File: src/rtl/barrel_pkg.sv
// rtl/barrel_pkg.sv - shared widths and vector types for the 8-bit rotate datapath
package barrel_pkg;
  localparam int DATA_W  = 8;
  localparam int SHIFT_W = 3;

  typedef logic [DATA_W-1:0]  data_t;
  typedef logic [SHIFT_W-1:0] shamt_t;
endpackage

File: src/rtl/rot_stage.sv
// rtl/rot_stage.sv - one stage of the log rotate network: rotate left by K when sel is set
module rot_stage
  import barrel_pkg::*;
#(
  parameter int K = 1
) (
  input  logic [DATA_W-1:0] din,
  input  logic              sel,
  output logic [DATA_W-1:0] dout
);

  data_t rotated;

  assign rotated = {din[DATA_W-1-K:0], din[DATA_W-1:DATA_W-K]};
  assign dout    = sel ? rotated : din;

endmodule

File: src/rtl/barrel_shifter8_reg.sv
// rtl/barrel_shifter8_reg.sv - registered 8-bit left rotate by a 3-bit amount, scalar bit ports
module barrel_shifter8_reg
  import barrel_pkg::*;
(
  input  logic clk,
  input  logic rst,
  input  logic A0,
  input  logic A1,
  input  logic A2,
  input  logic A3,
  input  logic A4,
  input  logic A5,
  input  logic A6,
  input  logic A7,
  input  logic S0,
  input  logic S1,
  input  logic S2,
  output logic Vout0,
  output logic Vout1,
  output logic Vout2,
  output logic Vout3,
  output logic Vout4,
  output logic Vout5,
  output logic Vout6,
  output logic Vout7
);

  data_t  a_vec;
  shamt_t s_vec;
  data_t  st0_out;
  data_t  st1_out;
  data_t  st2_out;
  data_t  v_d;
  data_t  v_q;

  assign a_vec = {A7, A6, A5, A4, A3, A2, A1, A0};
  assign s_vec = {S2, S1, S0};

  // Distances 1, 2, 4 each gated by one amount bit sum to any rotate 0..7.
  rot_stage #(.K(1)) u_stage0 (.din(a_vec),   .sel(s_vec[0]), .dout(st0_out));
  rot_stage #(.K(2)) u_stage1 (.din(st0_out), .sel(s_vec[1]), .dout(st1_out));
  rot_stage #(.K(4)) u_stage2 (.din(st1_out), .sel(s_vec[2]), .dout(st2_out));

  always_comb begin
    v_d = st2_out;
  end

  always_ff @(posedge clk or posedge rst) begin
    if (rst) begin
      v_q <= '0;
    end else begin
      v_q <= v_d;
    end
  end

  assign Vout0 = v_q[0];
  assign Vout1 = v_q[1];
  assign Vout2 = v_q[2];
  assign Vout3 = v_q[3];
  assign Vout4 = v_q[4];
  assign Vout5 = v_q[5];
  assign Vout6 = v_q[6];
  assign Vout7 = v_q[7];

endmodule

File: config.mk
export PLATFORM = asap7
export DESIGN_NAME = barrel_shifter8_reg
export DESIGN_NICKNAME = d
export VERILOG_FILES = /design/src/rtl/barrel_pkg.sv /design/src/rtl/rot_stage.sv /design/src/rtl/barrel_shifter8_reg.sv
export SDC_FILE = /design/constraint.sdc
export NUM_CORES = 1
export LEC_CHECK = 0
export BUFFER_PORTS_ARGS = -buffer_cell BUFx2_ASAP7_75t_R
export CORE_UTILIZATION = 35
export CORNER = TC
export DETAILED_ROUTE_END_ITERATION = 7
export HOLD_SLACK_MARGIN = 6.0
export SLEW_MARGIN = 20
export SYNTH_ARGS = -nofsm -noshare
export SYNTH_HDL_FRONTEND = slang
export SYNTH_SLANG_ARGS = --single-unit
File: constraint.sdc
# times in ps, capacitances in fF
create_clock -name clk -period 150 [get_ports clk]
set_input_delay 7.5 -clock clk [delete_from_list [all_inputs] [get_ports clk]]
set_output_delay 7.5 -clock clk [all_outputs]
set_load 0.5 [all_outputs]
==> results_dict.tcl, run 1 <==
set metrics [dict create \
    outcome "finished clean" \
    fp.dieArea_um2 49.51 \
    crit_path_start "v_q[4]" \
    die_h_um 7.036 \
    wl_um 149 \
    yosysTopAreaCellShare_pct 34.15 \
    ys_seq_area_share_pct 34.15 \
    endpoint_kind "output port" \
    pre_cts_slack_ps -9.626 \
    grt-ovfl-total 0 \
    synth.yosys.warnings 1 \
    ys_ff_latch 8 \
    switchingPower_mw 0.05015 \
    synth_cell_types 11 \
    critPathKind "reg -> out" \
    power.density_nw_per_um2 13450 \
    fin_ws_ps 21.82 \
    nets 121 \
    slew_violations 0 \
    p_int_mw 0.1148 \
    report.final.hold_viol_count 0 \
    vias 701 \
    layout-drive-gt1-share_pct 39.62 \
    min_path_type "in -> async" \
    nFillCells 146 \
    drt_iter0_markers 9 \
    p_comb_share_pct 36.7 \
    grt_pass1_wl_um 265 \
    initial_utilization_pct 36.78 \
    worstPathMaxFanout 1 \
    ios 21 \
    cts_buffers 3 \
    reg.largest.list "v_q (8)" \
    peakVddDrop_uv 5235 \
    gp_congestion 0.4740 \
    cts-htree-levels 1 \
    switching_share_pct 30.40 \
    worstPathArrival_ps 121 \
    grt_max_degree 17 \
    rsz0062_at_grt "false" \
    ctsResizeCount 0 \
    timing.hold.ws_ps 15.63 \
    regMostFlops "v_q" \
    yosysTopAreaCell "DFFASRHQNx1" \
    cts_root_buffer "BUFx2" \
    die_w_um 7.036 \
    core-area_um2 24.14 \
    finalSetupViolations 0 \
    avgSynthCellArea_um2 0.1287 \
    grt_pass1_vias 682 \
    tightest_slew_ps 65.92 \
    grt_usage_pct 4.091 \
    clock_power_share_pct 23.8 \
    cap_viol_max_count 0 \
    finalCritPeriodShare_pct 85.46 \
    critPathCapture "Vout4" \
    final_antenna_net_count 0 \
    cts_tree "done" \
    path_clk_slew_ps 14 \
    power_leakage_nw 7.149 \
    p_seq_share_pct 39.5 \
    syn_to_final_growth_pct 38.10 \
    cp_slowest_cell "DFFASRHQNx1" \
    maxSlewHeadroom_pct 79.40 \
    crit_required_ps 143 \
    max_stage_delay_ps 56 \
    n_antenna_cell 0 \
    firstDrtPassIters 2 \
    portBuffers 20 \
    cp_cell_sequence "INVx1, BUFx2" \
    fin_crit_ps 128.2 \
    start_kind "flop" \
    synthTopCellsByArea "DFFASRHQNx1, AO22x1, AOI221x1" \
    postSynthCellCount 69 \
    syn_area_um2 8.879 \
    cts_buffer_depth 2 \
    place.detailed.hpwl_um 131.1 \
    drc 0 \
    max_freq_ghz 7.801 \
    cts.sinks 8 \
    rows 18 \
    wl_per_cell_um 1.049 \
    routed_via_density 4.937 \
    largest_register_ffs 8 \
]
-- cell families after synthesis --
| logic type | after synthesis | share of synthesized area (%) |
|---|---|---|
| compound gates | 24 | 36.12 |
| buf+inv | 20 | 13.46 |
| flops | 8 | 34.15 |
| other cells | 1 | 0.4926 |
| simple gates | 16 | 15.76 |
-- how the worst min path moves through the flow --
stage / from / end / slack [ps] / depth (start not counted)
4_1_cts: rst / v_q[1] / 16 / 4
3_5_place_dp: rst / v_q[1] / 23 / 2
3_3_place_gp: rst / v_q[5] / 23 / 2
6_report: rst / v_q[1] / 16 / 4
2_1_floorplan: rst / v_q[0] / 3 / 1
5_1_grt: rst / v_q[5] / 16 / 4
-- power groups by stage --
stage	registers [mW]	logic [mW]	clock network, mW
6_report	0.0652	0.0605	0.0392
3_5_place_dp	0.0664	0.0603	0
3_3_place_gp	0.0662	0.0599	0
5_1_grt	0.0655	0.0644	0.0430
4_1_cts	0.0653	0.0612	0.0400
2_1_floorplan	0.0661	0.0384	0
-- layout make-up --
type	instances	area (um^2)	area share, %
Tie cell	8	0.3499	2.854
Clock buffer	3	0.2187	1.784
Inverter	18	0.7873	6.421
Sequential cell	8	3.033	24.73
Timing Repair Buffer	29	2.216	18.07
Multi-Input combinational cell	40	4.607	37.57
Tap cell	36	1.050	8.561
-- cell usage after synthesis --
| master | n |
|---|---|
| BUFx6f | 1 |
| DFFASRHQNx1 | 8 |
| INVx1 | 18 |
| NOR2x1 | 6 |
| OA21x2 | 8 |
| BUFx12f | 1 |
| AO22x1 | 12 |
| NAND2x1 | 8 |
| TIEHIx1 | 1 |
| AOI221x1 | 4 |
| AND2x2 | 2 |
-- worst max-delay path, delay by kind of cell (launching register included) --
kind	cells	cell delay, ps
buf+inv	2	29
flops	1	56
-- per-stage QoR --
stage                     std cells  TNS [ps]  utilization [%]  power (mW)  cell area, um^2
after floorplan                  76         0                -      0.1044            9.185
after global placement          137    -19.49            49.28      0.1261            11.90
after detailed placement        137    -35.96            49.28      0.1267            11.90
after CTS                       142         0            50.79      0.1666            12.26
after global routing            142         0            50.79      0.1729            12.26
final                           142         0            50.79      0.1650            12.26
-- what timing repair did --
item | in CTS | in global routing
setup buffers | 0 | 0
hold buffers | 2 | 0
hold endpoints to repair | 8 | 0
-- routing by layer --
| metal | vias up | wire (um) | global-route usage [%] |
|---|---|---|---|
| M3 | 31 | 73 | 8.542 |
| M7 | - | 0 | 0 |
| M4 | 9 | 19 | 2.003 |
| M2 | 365 | 48 | 6.737 |
| M6 | 0 | 0 | 0 |
| M1 | 296 | - | - |
| M5 | 0 | 7 | 2.901 |
-- layout by cell type (no fill, tap or decap) --
master        n
NAND2x1       8
NOR2x1        6
BUFx2        25
OA21x2        8
AND2x2        2
TIEHIx1       8
AOI221x1      4
AO22x1       12
DFFASRHQNx1   8
INVx1        18
BUFx3         7
Note: power is estimated with default switching activity, not from simulation.
==> inputs of run 2 (changes only) <==
- CELL_PAD_IN_SITES_DETAIL_PLACEMENT: not set -> 1
- CELL_PAD_IN_SITES_GLOBAL_PLACEMENT: not set -> 1
- PLACE_DENSITY_LB_ADDON: not set -> 0.1
==> run 2 against run 1 <==
Global-route usage rose by 0.41 points. Cell area up 1.4%. Critical path type unchanged. Cell count rose by 1.4%. Core utilization rose by 0.72 points. Clock power is essentially flat. Sequential share of layout area decreased by 0.35 points. Power increased by 1.0%. Die area is the same. Count of clock-buffer cells in the layout is the same. Largest cell class unchanged.
==> results_dict.tcl, run 2 (synthesis results as in run 1) <==
set metrics [dict create \
    outcome "finished clean" \
    final_cell_mix "BUFx2, INVx1, AO22x1" \
    layout-drive-gt1-share_pct 40.74 \
    pre_cts_slack_ps -8.657 \
    regMostFlops "v_q" \
    drc 0 \
    max_stage_delay_ps 56 \
    wl_per_cell_um 1.146 \
    power.density_nw_per_um2 13400 \
    finalSetupViolations 0 \
    finalSetupTns_ps 0 \
    grt_pass1_vias 739 \
    routed_via_density 4.861 \
    rsz0062_at_grt "false" \
    grt_pass1_wl_um 290 \
    die_w_um 7.036 \
    start_kind "flop" \
    final_antenna_net_count 0 \
    n_antenna_cell 0 \
    slew_violations 0 \
    die_h_um 7.036 \
    worstPathMaxFanout 1 \
    vias 700 \
    utilization_pct 51.51 \
    placed_area_um2 12.07 \
    maxSlewHeadroom_pct 79.50 \
    syn_to_final_growth_pct 40.07 \
    ios 21 \
    gp_congestion 0.4741 \
    endpoint_kind "output port" \
    cts_buffer_depth 2 \
    grt_max_degree 17 \
    peakVddDrop_uv 4274 \
    drt_iter0_markers 3 \
    power_leakage_nw 7.357 \
    fin_crit_ps 129.1 \
    cap_viol_max_count 0 \
    cp_slowest_cell "DFFASRHQNx1" \
    crit_required_ps 143 \
    fp.dieArea_um2 49.51 \
    worstPathArrival_ps 122 \
    final_common_cell "BUFx2" \
    path_clk_slew_ps 14 \
    timing.hold.ws_ps 15.92 \
    grt-ovfl-total 0 \
    cts_root_buffer "BUFx2" \
    portBuffers 20 \
    critPathKind "reg -> out" \
    grt_usage_pct 4.504 \
    core-area_um2 24.14 \
    ctsResizeCount 0 \
    finish.instance_area_um2 12.44 \
    cts.sinks 8 \
    postCtsSetupBuffers 0 \
    reg.largest.list "v_q (8)" \
    largest_register_ffs 8 \
    rows 18 \
    fin_ws_ps 20.90 \
    report.final.hold_viol_count 0 \
    place.detailed.hpwl_um 149.6 \
    cts_tree "done" \
    tightest_slew_ps 65.60 \
    cts-htree-levels 1 \
    initial_utilization_pct 36.78 \
    finalCritPeriodShare_pct 86.07 \
    max_freq_ghz 7.746 \
    nets 123 \
    cts_buffers 3 \
    cp_cell_sequence "INVx1, BUFx2" \
    wl_um 165 \
    min_path_type "in -> async" \
    firstDrtPassIters 2 \
]
==> run 2: cell count changes in the layout (fill, tap and decap cells not counted), sizes merged <==
cell,change
BUF,+2
==> run 2: worst max-delay path, delay by kind of cell (launching register included) <==
kind / cells / cell delay [ps]
DFF: 1 / 56
buffers and inverters: 2 / 30
==> run 2: worst paths after layout <==
check	slack, ps	cells past startpoint	to	start
min	16	4	v_q[3]	rst
max	21	2	Vout0	v_q[0]
min in group clk	20	3	v_q[0]	S2
max in group asynchronous	117	4	v_q[1]	rst
==> run 2: cell type report <==
class | instances | area (um^2)
Fill cell | 186 | 11.71
Inverter | 18 | 0.7873
Tie cell | 8 | 0.3499
Clock buffer | 3 | 0.2187
Multi-Input combinational cell | 40 | 4.607
Timing Repair Buffer | 31 | 2.391
Tap cell | 36 | 1.050
Sequential cell | 8 | 3.033
==> run 2: power breakdown <==
group	leakage [nW]	internal, mW	switching, mW	total, mW
clock	0.205	0.0204	0.0185	0.0389
combinational	5.69	0.0328	0.0298	0.0626
sequential	1.47	0.0631	0.00210	0.0652
total	7.36	0.116	0.0504	0.167
==> run 2: what timing repair did <==
| action | in CTS | in global routing |
|---|---|---|
| hold endpoints to repair | 8 | 0 |
| hold buffers | 2 | 0 |
| setup endpoints to repair | 0 | 0 |
==> run 2: through the flow <==
step / instances / total power [mW]
2_1_floorplan: 76 / 0.1044
3_3_place_gp: 139 / 0.1278
3_5_place_dp: 139 / 0.1288
4_1_cts: 144 / 0.1681
5_1_grt: 144 / 0.1735
6_report: 144 / 0.1667
==> run 2: routing by layer <==
metal	wire length (um)	vias to the layer above	GRT usage [%]	share of wire, %
M4	9	5	0.7513	5.5
M6	0	0	0	0
M3	90	27	10.85	55
M1	-	300	-	-
M7	0	-	0	0
M2	58	368	7.675	35
M5	6	0	2.474	3.6
